File: src/rtl/my_cmp_pkg.sv
`default_nettype none
// ============================================================================
// Module      : my_cmp_pkg
// Description : Shared definitions for the bit-serial magnitude comparator:
//               FSM state encoding and the default operand width.
// Revision    : 1.0 - initial release
// ============================================================================
package my_cmp_pkg;

  // Default operand width for my_serial_cmp
  localparam int DEFAULT_WIDTH = 8;

  // Comparator FSM state encoding
  typedef enum logic [1:0] {
    IDLE  = 2'd0,
    SHIFT = 2'd1,
    DONE  = 2'd2
  } cmp_state_t;

endpackage : my_cmp_pkg
`default_nettype wire

File: src/rtl/my_eq.sv
`default_nettype none
// ============================================================================
// Module      : my_eq
// Description : Single-bit equality cell. Purely combinational.
// Ports       : a  - input bit A
//               b  - input bit B
//               eq - 1 when a == b
// Revision    : 1.0 - initial release
// ============================================================================
module my_eq (
  input  logic a,
  input  logic b,
  output logic eq
);

  assign eq = ~(a ^ b);

endmodule : my_eq
`default_nettype wire

File: src/rtl/my_serial_cmp.sv
`default_nettype none
// ============================================================================
// Module      : my_serial_cmp
// Description : Bit-serial unsigned magnitude comparator. Operands are
//               captured on an accepted start and examined one bit per clock,
//               MSB first, through a single my_eq cell. Reports equality,
//               a > b, and the index of the most-significant mismatching bit.
// Ports       : clk     - clock, rising edge
//               rst_n   - asynchronous active-low reset
//               start   - request a comparison (sampled in IDLE and DONE)
//               a, b    - WIDTH-bit operands, captured on the accepted start
//               busy    - high while bits are being evaluated (SHIFT)
//               done    - one-cycle pulse, results valid from this cycle on
//               eq      - a == b
//               gt      - a > b (unsigned)
//               mis_idx - index of the MSB-most mismatch, 0 when eq
// Config      : MY_SERIAL_CMP_EARLY_EXIT_EN - when defined, SHIFT ends at the
//               first mismatch instead of always walking all WIDTH bits.
// Revision    : 1.0 - initial release
// ============================================================================
module my_serial_cmp
  import my_cmp_pkg::*;
#(
  parameter int WIDTH = DEFAULT_WIDTH,
  parameter int IDX_W = $clog2(WIDTH)
) (
  input  logic             clk,
  input  logic             rst_n,
  input  logic             start,
  input  logic [WIDTH-1:0] a,
  input  logic [WIDTH-1:0] b,
  output logic             busy,
  output logic             done,
  output logic             eq,
  output logic             gt,
  output logic [IDX_W-1:0] mis_idx
);

  cmp_state_t       r_state;
  cmp_state_t       w_state_nxt;
  logic             w_load;

  logic [WIDTH-1:0] r_a_sh;
  logic [WIDTH-1:0] r_b_sh;
  logic [IDX_W-1:0] r_cnt;
  logic             r_eq_acc;
  logic             r_gt_acc;
  logic             r_found;
  logic             r_eq;
  logic             r_gt;
  logic [IDX_W-1:0] r_mis_idx;

  logic             w_a_bit;
  logic             w_b_bit;
  logic             w_bit_eq;
  logic             w_first_mis;
  logic             w_last;
  logic             w_exit;
  logic             w_eq_fin;
  logic             w_gt_fin;

  assign w_a_bit = r_a_sh[r_cnt];
  assign w_b_bit = r_b_sh[r_cnt];

  my_eq u_my_eq (
    .a  (w_a_bit),
    .b  (w_b_bit),
    .eq (w_bit_eq)
  );

  // Only the first mismatch seen in SHIFT decides the result
  assign w_first_mis = (r_state == SHIFT) && !w_bit_eq && !r_found;
  assign w_last      = (r_cnt == '0);

`ifdef MY_SERIAL_CMP_EARLY_EXIT_EN
  assign w_exit = w_last || w_first_mis;
`else
  assign w_exit = w_last;
`endif

  // Final accumulator values including the bit evaluated this cycle, so the
  // result registers are already valid in the cycle that done is high.
  assign w_eq_fin = w_first_mis ? 1'b0    : r_eq_acc;
  assign w_gt_fin = w_first_mis ? w_a_bit : r_gt_acc;

  // --------------------------------------------------------------------------
  // FSM: state register
  // --------------------------------------------------------------------------
  always_ff @(posedge clk or negedge rst_n) begin
    if (!rst_n) begin
      r_state <= IDLE;
    end else begin
      r_state <= w_state_nxt;
    end
  end

  // --------------------------------------------------------------------------
  // FSM: next state and outputs
  // A start seen in DONE is taken on the edge that leaves DONE, which gives
  // the WIDTH+1 cycle back-to-back issue interval.
  // --------------------------------------------------------------------------
  always_comb begin
    w_state_nxt = r_state;
    w_load      = 1'b0;
    busy        = 1'b0;
    done        = 1'b0;
    case (r_state)
      IDLE: begin
        if (start) begin
          w_load      = 1'b1;
          w_state_nxt = SHIFT;
        end
      end
      SHIFT: begin
        busy = 1'b1;
        if (w_exit) begin
          w_state_nxt = DONE;
        end
      end
      DONE: begin
        done = 1'b1;
        if (start) begin
          w_load      = 1'b1;
          w_state_nxt = SHIFT;
        end else begin
          w_state_nxt = IDLE;
        end
      end
      default: begin
        w_state_nxt = IDLE;
      end
    endcase
  end

  // --------------------------------------------------------------------------
  // Datapath
  // --------------------------------------------------------------------------
  always_ff @(posedge clk or negedge rst_n) begin
    if (!rst_n) begin
      r_a_sh    <= '0;
      r_b_sh    <= '0;
      r_cnt     <= '0;
      r_eq_acc  <= 1'b0;
      r_gt_acc  <= 1'b0;
      r_found   <= 1'b0;
      r_eq      <= 1'b0;
      r_gt      <= 1'b0;
      r_mis_idx <= '0;
    end else if (w_load) begin
      r_a_sh   <= a;
      r_b_sh   <= b;
      r_cnt    <= IDX_W'(WIDTH - 1);
      r_eq_acc <= 1'b1;
      r_gt_acc <= 1'b0;
      r_found  <= 1'b0;
    end else if (r_state == SHIFT) begin
      if (w_first_mis) begin
        r_eq_acc  <= 1'b0;
        r_gt_acc  <= w_a_bit;
        r_mis_idx <= r_cnt;
        r_found   <= 1'b1;
      end else if (w_exit && r_eq_acc) begin
        // Equal operands: drop any index left from an earlier comparison
        r_mis_idx <= '0;
      end
      if (!w_last) begin
        r_cnt <= r_cnt - 1'b1;
      end
      if (w_exit) begin
        r_eq <= w_eq_fin;
        r_gt <= w_gt_fin;
      end
    end
  end

  assign eq      = r_eq;
  assign gt      = r_gt;
  assign mis_idx = r_mis_idx;

endmodule : my_serial_cmp
`default_nettype wire

File: config.mk
export PLATFORM = asap7
export DESIGN_NAME = my_serial_cmp
export DESIGN_NICKNAME = d
export VERILOG_FILES = /design/src/rtl/my_cmp_pkg.sv /design/src/rtl/my_eq.sv /design/src/rtl/my_serial_cmp.sv
export SDC_FILE = /design/constraint.sdc
export NUM_CORES = 1
export LEC_CHECK = 0
export BUFFER_PORTS_ARGS = -buffer_cell BUFx4_ASAP7_75t_R
export CAP_MARGIN = 20
export CORE_MARGIN = 1
export CORE_UTILIZATION = 48
export CORNER = TC
export DETAILED_ROUTE_END_ITERATION = 6
export GPL_TIMING_DRIVEN = 0
export PLACE_DENSITY = 0.73
export SYNTH_ARGS = -nofsm -noshare
export SYNTH_HDL_FRONTEND = slang
export SYNTH_SLANG_ARGS = --single-unit
File: constraint.sdc
# times in ps, capacitances in fF
create_clock -name clk -period 280 [get_ports clk]
set_clock_uncertainty 15 [all_clocks]
set_input_delay 14 -clock clk [delete_from_list [all_inputs] [get_ports clk]]
set_output_delay 14 -clock clk [all_outputs]
set_load 10 [all_outputs]
==> results of run 1 <==
-- power by group through the flow --
stage,combinational (mW),sequential [mW],clock [mW]
CTS,0.473,0.245,0.0735
floorplan,0.377,0.247,0
finish,0.472,0.244,0.0728
global placement,0.434,0.252,0
detailed placement,0.440,0.253,0
global route,0.493,0.248,0.0766
-- cells by family (layout without fill, tap and decap cells) --
kind of cell	Yosys count	after routing	synth area share
buffers and inverters	28	90	0.06684
and+or+nand+nor	50	50	0.2057
AOI/OAI and AO/OA	45	45	0.2339
xor gates and xnor gates	1	1	0.007069
DFF	29	29	0.4846
other	1	29	0.001928
-- synth_stat cells --
cell type,instances
OR2x2,1
BUFx2,6
INVx1,20
AO21x1,20
OA211x2,8
OR3x1,5
NOR3x1,4
NAND2x1,13
AOI21x1,2
AO32x1,2
BUFx6f,1
AND3x1,12
DFFASRHQNx1,29
NOR2x1,12
AO211x2,5
AO22x2,1
OAI21x1,3
INVx2,1
AO221x1,1
OAI22x1,1
TIEHIx1,1
OA21x2,2
XNOR2x2,1
AND2x2,3
-- layer usage --
metal  vias up  GRT usage  wire [µm]
M4          19    0.03118         35
M7           -          0          0
M2         866     0.1320        138
M5           0    0.02270         15
M3          72     0.1702        232
M6           0          0          0
M1         669          -          -
-- repair_timing --
item,in CTS,in global routing
hold endpoints to repair,45,0
setup buffers,4,0
pin swaps,1,1
hold buffers,26,0
cloned,0,0
setup endpoints to repair,8,8
resized for setup,1,0
-- state kept, by name, summed over array words and instances (netlist names) --
signal,count
r_gt_acc,1
mis_idx,3
r_state,2
r_eq_acc,1
r_found,1
eq,1
r_cnt,3
r_a_sh,8
r_b_sh,8
gt,1
-- path summary, 6_finish.rpt --
| kind | endpoint | slack, ps | cells past startpoint |
|---|---|---|---|
| worst max-delay path | mis_idx[2]$_DFFE_PN0P_ | -27 | 7 |
| worst min-delay path | r_state[1]$_DFFE_PN0P_ | 1 | 3 |
| worst max register to register | mis_idx[2]$_DFFE_PN0P_ | -27 | 7 |
| worst min register to register | eq$_DFFE_PN0P_ | 42 | 1 |
| max in group asynchronous | r_b_sh[3]$_DFFE_PN0P_ | 215 | 3 |
| min in group clk | r_b_sh[1]$_DFFE_PN0P_ | 4 | 4 |
-- area by class of cell --
cell class / count / area [µm²]
Fill cell: 255 / 15.00
Multi-Input combinational cell: 96 / 10.13
Sequential cell: 29 / 10.99
Timing Repair Buffer: 55 / 4.913
Tie cell: 29 / 1.268
Buffer: 7 / 0.5978
Tap cell: 50 / 1.458
Clock buffer: 7 / 0.6124
Inverter: 21 / 0.9477
-- critical path, cell delays in order, from the launching register on --
cell and delay, ps:
DFFASRHQNx1 70, BUFx6f 29, NAND2x1 11, OA211x2 40
OR3x1 38, AO211x2 35, AOI21x1 25, OA21x2 28
==> impl_metrics.env, run 1 <==
export IMPL_ys_warn_count=1
export IMPL_wl_um=422
export IMPL_num_io_pins=26
export IMPL_crit_fanout=10
export IMPL_worstMarginPinSlew_ps=124.8
export IMPL_postLayoutCoreUtil=0.6733
export IMPL_cts_tree="built"
export IMPL_syn_cell_area_um2=22.69
export IMPL_reg2reg_from="r_cnt[0]$_DFFE_PN0P_"
export IMPL_htreeDepth=2
export IMPL_placed_cell_area_um2=27.94
export IMPL_dr_pass1_iters=3
export IMPL_fmax_mhz=3258
export IMPL_mostFrequentLayoutCells="BUFx2, DFFASRHQNx1, TIEHIx1, BUFx4, AO21x1"
export IMPL_fin_total_pwr_uw=789.0
export IMPL_maxSlewViolCount=0
export IMPL_viasPerCell=5.531
export IMPL_die_x_um=8.874
export IMPL_violations="setup timing"
export IMPL_rsz0062_at_grt="true"
export IMPL_drtAntennaViolNets=0
export IMPL_gp_congestion=0.4971
export IMPL_tns_ps=-173.0
export IMPL_place_hpwl_um=318.7
export IMPL_numCtsBuffers=5
export IMPL_end_kind="register"
export IMPL_startpoint="r_cnt[0]$_DFFE_PN0P_"
export IMPL_cp_data_arrival_time_ps=325
export IMPL_grt_usage=0.07377
export IMPL_cts_buffer_depth=2
export IMPL_syn_to_final_growth_pct=36.31
export IMPL_drc_errors=0
export IMPL_grt_pass1_wl_um=724
export IMPL_p_seq_frac=0.310
export IMPL_clkPwrFrac=0.092
export IMPL_relSlewSlack=0.6100
export IMPL_p_switching_uw=332.2
export IMPL_cts_sinks=29
export IMPL_synth_distinct_cells=24
export IMPL_whs_ps=1.498
export IMPL_combPwrFrac=0.598
export IMPL_synth_top_area_cell="DFFASRHQNx1"
export IMPL_hp_class="in2async"
export IMPL_start_util=0.4940
export IMPL_dp_worst_setup_slack_ps=-34.54
export IMPL_final_cells=294
export IMPL_diodes=0
export IMPL_die_h_um=8.874
export IMPL_wl_per_cell_um=1.435
export IMPL_core_area_um2=45.93
export IMPL_drt_first_iter_violations=31
export IMPL_root_buffer="BUFx2"
export IMPL_yosys_register_bits=29
export IMPL_synth_top_cell_area_share=0.4846
export IMPL_synth_cells=154
export IMPL_p_int_uw=456.8
export IMPL_final_common_cell="BUFx2"
export IMPL_placement_rows=25
export IMPL_avgSynthCellArea_um2=0.1473
export IMPL_cap_violations=0
export IMPL_ys_seq_area_frac=0.4846
export IMPL_crit_type="reg2reg"
export IMPL_status="finished with violations"
export IMPL_path_clk_slew_ps=27
export IMPL_vias=1626
export IMPL_drive_gt1_frac=0.3770
export IMPL_setup_ws_ps=-26.95
export IMPL_setup_violations_final=8
export IMPL_dp_cells=257
export IMPL_switching_share=0.4210
export IMPL_insertion_delay_ps=49
export IMPL_timing_final_crit_period_ps=307.0
export IMPL_grt_overflow=0
export IMPL_ir_worst_vdd_v=0.004671
export IMPL_fin_crit_sh=1.096
export IMPL_io_buffers=25
export IMPL_design_area_um2=30.92
export IMPL_startpoint_type="register"
export IMPL_final_nets=263
export IMPL_dieArea_um2=78.75
export IMPL_hold_viol_final=0
export IMPL_synth_area_leaders="DFFASRHQNx1, AO21x1, AO211x2, NAND2x1, AND3x1"
export IMPL_grt_pass1_vias=1726
export IMPL_grt_max_degree=30
export IMPL_powerDensity_nw_per_um2=25510
export IMPL_leakagePower_nw=20.27
export IMPL_crit_required_ps=298
(Power assumes the default switching activity.)
==> run 2, diff against run 1 <==
CTS_BUF_LIST = BUFx16f_ASAP7_75t_R   (was not set)
==> run 2 against run 1 <==
The run still ends with setup timing unresolved; sequential cell count stayed put; clock-buffer cell count is 2 lower; first-iteration DRC count is 48% lower; worst hold slack better by 0.44 ps; via count is 0.98% lower; critical path depth stayed put; clock power is 140% higher; largest cell class unchanged; highest routed layer unchanged.
==> impl_metrics.env, run 2 (synthesized netlist as in run 1, its figures left out) <==
export IMPL_dp_cells=257
export IMPL_fmax_mhz=3271
export IMPL_top_regs="r_a_sh x8, r_b_sh x8"
export IMPL_cts_tree="built"
export IMPL_viasPerCell=5.791
export IMPL_cts_sinks=29
export IMPL_hold_viol_final=0
export IMPL_drive_gt1_frac=0.3289
export IMPL_cp_data_arrival_time_ps=311
export IMPL_final_cells=278
export IMPL_place_hpwl_um=318.7
export IMPL_io_buffers=25
export IMPL_core_area_um2=45.93
export IMPL_drtAntennaViolNets=0
export IMPL_min_delay_start="a[7]"
export IMPL_crit_buf_inv=1
export IMPL_violations="setup timing"
export IMPL_status="finished with violations"
export IMPL_worstMarginPinSlew_ps=122.7
export IMPL_mostFrequentLayoutCells="DFFASRHQNx1, TIEHIx1, BUFx4, INVx1, AO21x1"
export IMPL_end_kind="register"
export IMPL_diodes=0
export IMPL_path_clk_slew_ps=10
export IMPL_placement_rows=25
export IMPL_die_x_um=8.874
export IMPL_htreeDepth=2
export IMPL_crit_required_ps=286
export IMPL_drc_errors=0
export IMPL_syn_to_final_growth_pct=35.99
export IMPL_startpoint="r_cnt[0]$_DFFE_PN0P_"
export IMPL_setup_violations_final=8
export IMPL_num_fill_cells=257
export IMPL_dieArea_um2=78.75
export IMPL_whs_ps=1.935
export IMPL_drt_first_iter_violations=16
export IMPL_fin_total_pwr_uw=891.9
export IMPL_final_nets=247
export IMPL_start_util=0.4940
export IMPL_gp_congestion=0.4971
export IMPL_startpoint_type="register"
export IMPL_wl_um=416
export IMPL_die_h_um=8.874
export IMPL_maxSlewViolCount=0
export IMPL_design_area_um2=30.85
export IMPL_grt_overflow=0
export IMPL_crit_family="compound AO/OA/AOI/OAI gates"
export IMPL_numCtsBuffers=5
export IMPL_powerDensity_nw_per_um2=28910
export IMPL_path_cells="BUFx6f -> NAND2x1 -> OA211x2 -> OR3x1 -> AO211x2 -> AOI21x1 -> OA21x2"
export IMPL_leakagePower_nw=21.17
export IMPL_timing_final_crit_period_ps=305.7
export IMPL_wl_per_cell_um=1.496
export IMPL_reg2reg_from="r_cnt[0]$_DFFE_PN0P_"
export IMPL_grt_pass1_wl_um=707
export IMPL_vias=1610
export IMPL_crit_slowest_cell="DFFASRHQNx1"
export IMPL_root_buffer="BUFx16f"
export IMPL_crit_type="reg2reg"
export IMPL_hp_class="in2reg"
export IMPL_fin_crit_sh=1.092
export IMPL_rsz0062_at_grt="true"
export IMPL_setup_ws_ps=-25.70
export IMPL_grt_pass1_vias=1634
export IMPL_crit_fanout=10
export IMPL_max_stage_delay_ps=65
export IMPL_relSlewSlack=0.6166
export IMPL_grt_usage=0.07292
export IMPL_placed_cell_area_um2=27.94
export IMPL_ir_worst_vdd_v=0.008177
export IMPL_cts_buffer_depth=2
export IMPL_num_io_pins=26
export IMPL_grt_max_degree=30
export IMPL_dr_pass1_iters=2
export IMPL_cap_violations=0
export IMPL_insertion_delay_ps=40
==> run 2: cell types whose count changed in the layout (fill, tap and decap cells not counted), sizes merged <==
cell and delta:
BUF -18, INV +2
==> run 2: path summary, 6_finish.rpt <==
kind / end / slack [ps] / cells past startpoint
worst max-delay path: mis_idx[2]$_DFFE_PN0P_ / -26 / 7
worst min-delay path: r_a_sh[7]$_DFFE_PN0P_ / 2 / 3
worst max register to register: mis_idx[2]$_DFFE_PN0P_ / -26 / 7
worst min register to register: eq$_DFFE_PN0P_ / 43 / 1
max in group asynchronous: r_cnt[1]$_DFFE_PN0P_ / 205 / 3
min in group asynchronous: r_state[1]$_DFFE_PN0P_ / 18 / 3
==> run 2: through the flow <==
step | utilization | worst slack (ps) | setup TNS [ps]
after floorplan | - | -19.81 | -65.92
after detailed placement | 0.6083 | -34.54 | -169.1
after CTS | 0.6717 | -25.67 | -160.1
after global routing | 0.6717 | -32.80 | -221.4
after global placement | 0.6083 | -31.06 | -150.9
final | 0.6717 | -25.70 | -167.8
==> run 2: worst min-delay path, delay by kind of cell <==
kind / cells / cell delay [ps]
AOI/OAI and AO/OA: 1 / 17
and+or+nand+nor: 1 / 16
buffers and inverters: 1 / 22
==> run 2: per-layer routing <==
| layer | track usage | wire, µm | up-vias |
|---|---|---|---|
| M1 | - | - | 637 |
| M2 | 0.1354 | 135 | 871 |
| M3 | 0.1584 | 226 | 81 |
| M4 | 0.02854 | 35 | 21 |
| M5 | 0.03267 | 18 | 0 |
| M6 | 0 | 0 | 0 |
| M7 | 0 | 0 | - |
==> run 2: power breakdown <==
group,internal [mW],switching [mW]
registers,0.209,0.0373
clock network,0.124,0.0526
logic,0.213,0.255
total,0.547,0.345
==> run 2: layout make-up <==
class,instances,area (µm²),area share
clock inverter,2,0.1021,0.003308
buffer,7,0.5978,0.01938
multi-input combinational,96,10.13,0.3284
tap,50,1.458,0.04726
timing repair buffer,39,3.747,0.1215
clock buffer,5,1.604,0.05198
inverter,21,0.9477,0.03072
tie,29,1.268,0.04112
sequential,29,10.99,0.3563
==> run 2: timing repair <==
| item | 4_1_cts | 5_1_grt |
|---|---|---|
| pin swaps | 1 | 1 |
| hold buffers | 10 | 0 |
| hold endpoints to repair | 37 | 0 |
| gates resized for setup | 1 | 0 |
| setup buffers | 4 | 0 |
| gates cloned | 0 | 0 |
| endpoints found under the setup margin | 8 | 8 |
==> run 3, diff against run 2 <==
SKIP_LAST_GASP = 1   (was not set)
==> run 3 against run 2 <==
The flow still finishes with violations (setup timing); global-route usage stayed put; clock-buffer cell count stayed put; maximum frequency is 0.12% higher; sequential power hardly changed; critical endpoint is now mis_idx[1]$_DFFE_PN0P_; critical path depth stayed put; total power hardly changed; highest routed layer unchanged; final area stayed put.
==> impl_metrics.env, run 3 (synthesized netlist as in run 1, its figures left out) <==
export IMPL_p_seq_frac=0.277
export IMPL_num_fill_cells=257
export IMPL_whs_ps=1.936
export IMPL_crit_type="reg2reg"
export IMPL_cp_num_cells=7
export IMPL_p_switching_uw=345.0
export IMPL_final_nets=247
export IMPL_vias=1615
export IMPL_grt_usage=0.07292
export IMPL_grt_max_degree=30
export IMPL_path_clk_slew_ps=10
export IMPL_relSlewSlack=0.6163
export IMPL_leakagePower_nw=21.17
export IMPL_cts_sinks=29
export IMPL_rsz0062_at_grt="true"
export IMPL_grt_pass1_vias=1633
export IMPL_crit_fanout=10
export IMPL_reg2reg_from="r_cnt[0]$_DFFE_PN0P_"
export IMPL_root_buffer="BUFx16f"
export IMPL_start_util=0.4940
export IMPL_cap_violations=0
export IMPL_p_int_uw=547.0
export IMPL_die_h_um=8.874
export IMPL_violations="setup timing"
export IMPL_regArea_um2=10.99
export IMPL_cts_tree="built"
export IMPL_dr_pass1_iters=2
export IMPL_mostFrequentLayoutCells="DFFASRHQNx1, TIEHIx1, BUFx4, INVx1, AO21x1"
export IMPL_dp_cells=257
export IMPL_io_buffers=25
export IMPL_combPwrFrac=0.525
export IMPL_top_regs="r_a_sh x8, r_b_sh x8"
export IMPL_cp_data_arrival_time_ps=311
export IMPL_drive_gt1_frac=0.3289
export IMPL_fmax_mhz=3275
export IMPL_startpoint="r_cnt[0]$_DFFE_PN0P_"
export IMPL_numCtsBuffers=5
export IMPL_r2r_cells=7
export IMPL_max_stage_delay_ps=65
export IMPL_drt_first_iter_violations=25
export IMPL_fin_crit_sh=1.091
export IMPL_crit_buf_inv=1
export IMPL_worstMarginPinSlew_ps=122.8
export IMPL_gp_congestion=0.4971
export IMPL_ir_worst_vdd_v=0.008177
export IMPL_drc_errors=0
export IMPL_crit_required_ps=286
export IMPL_setup_ws_ps=-25.34
export IMPL_cts_buffer_depth=2
export IMPL_dieArea_um2=78.75
export IMPL_grt_pass1_wl_um=707
export IMPL_setup_violations_final=8
export IMPL_placement_rows=25
export IMPL_maxSlewViolCount=0
export IMPL_path_cells="BUFx6f -> NAND2x1 -> OA211x2 -> OR3x1 -> AO211x2 -> AOI21x1 -> OA21x2"
export IMPL_core_area_um2=45.93
export IMPL_wl_um=415
export IMPL_switching_share=0.3868
export IMPL_endpoint="mis_idx[1]$_DFFE_PN0P_"
export IMPL_hold_viol_final=0
export IMPL_end_kind="register"
export IMPL_grt_overflow=0
export IMPL_die_x_um=8.874
export IMPL_status="finished with violations"
export IMPL_startpoint_type="register"
export IMPL_dp_worst_setup_slack_ps=-34.54
export IMPL_place_hpwl_um=318.7
export IMPL_crit_family="compound AO/OA/AOI/OAI gates"
export IMPL_clkPwrFrac=0.199
export IMPL_viasPerCell=5.809
export IMPL_hp_class="in2reg"
export IMPL_multi_input_area_um2=10.13
export IMPL_crit_slowest_cell="DFFASRHQNx1"
export IMPL_syn_to_final_growth_pct=35.99
export IMPL_htreeDepth=2
export IMPL_wl_per_cell_um=1.493
export IMPL_insertion_delay_ps=40
export IMPL_r2r_end="mis_idx[1]$_DFFE_PN0P_"
export IMPL_diodes=0
export IMPL_r2r_slack_ps=-25
export IMPL_timing_final_crit_period_ps=305.3
export IMPL_drtAntennaViolNets=0
export IMPL_final_cells=278
export IMPL_num_io_pins=26
export IMPL_powerDensity_nw_per_um2=28910
==> run 3: cell type report <==
cell class,count,share of cell area
clock buffers,5,0.05198
repair buffers,39,0.1215
clock inverters,2,0.003308
tie cells,29,0.04112
flip-flops and latches,29,0.3563
multi-input cells,96,0.3284
inverters,21,0.03072
well taps,50,0.04726
plain buffers,7,0.01938
==> run 3: routing by layer <==
layer / up-vias / wire [µm] / GRT usage / part of all wire
M6: 0 / 0 / 0 / 0
M4: 21 / 35 / 0.02854 / 0.084
M5: 0 / 18 / 0.03267 / 0.043
M3: 83 / 226 / 0.1584 / 0.54
M7: - / 0 / 0 / 0
M1: 637 / - / - / -
M2: 874 / 135 / 0.1354 / 0.33
==> run 3: metrics by stage <==
| step | util | area (µm²) | TNS (ps) | power [mW] |
|---|---|---|---|---|
| after global placement | 0.6083 | 27.94 | -150.9 | 0.6854 |
| after detailed placement | 0.6083 | 27.94 | -169.1 | 0.6927 |
| after global routing | 0.6717 | 30.85 | -221.4 | 0.9218 |
| after CTS | 0.6717 | 30.85 | -160.1 | 0.8956 |
| final | 0.6717 | 30.85 | -166.8 | 0.8920 |
| after floorplan | - | 23.93 | -65.92 | 0.6237 |
==> run 3: worst min-delay path by stage <==
stage               start                endpoint  slack (ps)  depth (start not counted)
finish               a[7]   r_a_sh[7]$_DFFE_PN0P_           2                          3
global route         b[3]   r_b_sh[3]$_DFFE_PN0P_           2                          3
CTS                  b[3]   r_b_sh[3]$_DFFE_PN0P_           3                          3
detailed placement  rst_n  r_state[1]$_DFFE_PN0P_          15                          1
global placement    rst_n  r_state[1]$_DFFE_PN0P_          14                          1
floorplan           rst_n          eq$_DFFE_PN0P_         -22                          0
==> run 3: tightest hold or removal path, stage by stage <==
cell and delay (ps):
BUFx4 22, AND3x1 16, AO21x1 17
==> run 3: power groups by stage <==
stage	Clock [mW]	Combinational, mW	Sequential, mW
2_1_floorplan	0	0.377	0.247
3_3_place_gp	0	0.434	0.252
3_5_place_dp	0	0.440	0.253
4_1_cts	0.179	0.469	0.247
5_1_grt	0.183	0.489	0.250
6_report	0.177	0.468	0.247
==> run 3: repair_timing <==
item                                   CTS  global route
endpoints found under the hold margin   37             0
pin swaps                                1             1
hold buffers                            10             0
setup endpoints to repair                8             8
resized for setup                        1             0
setup buffers                            4             0
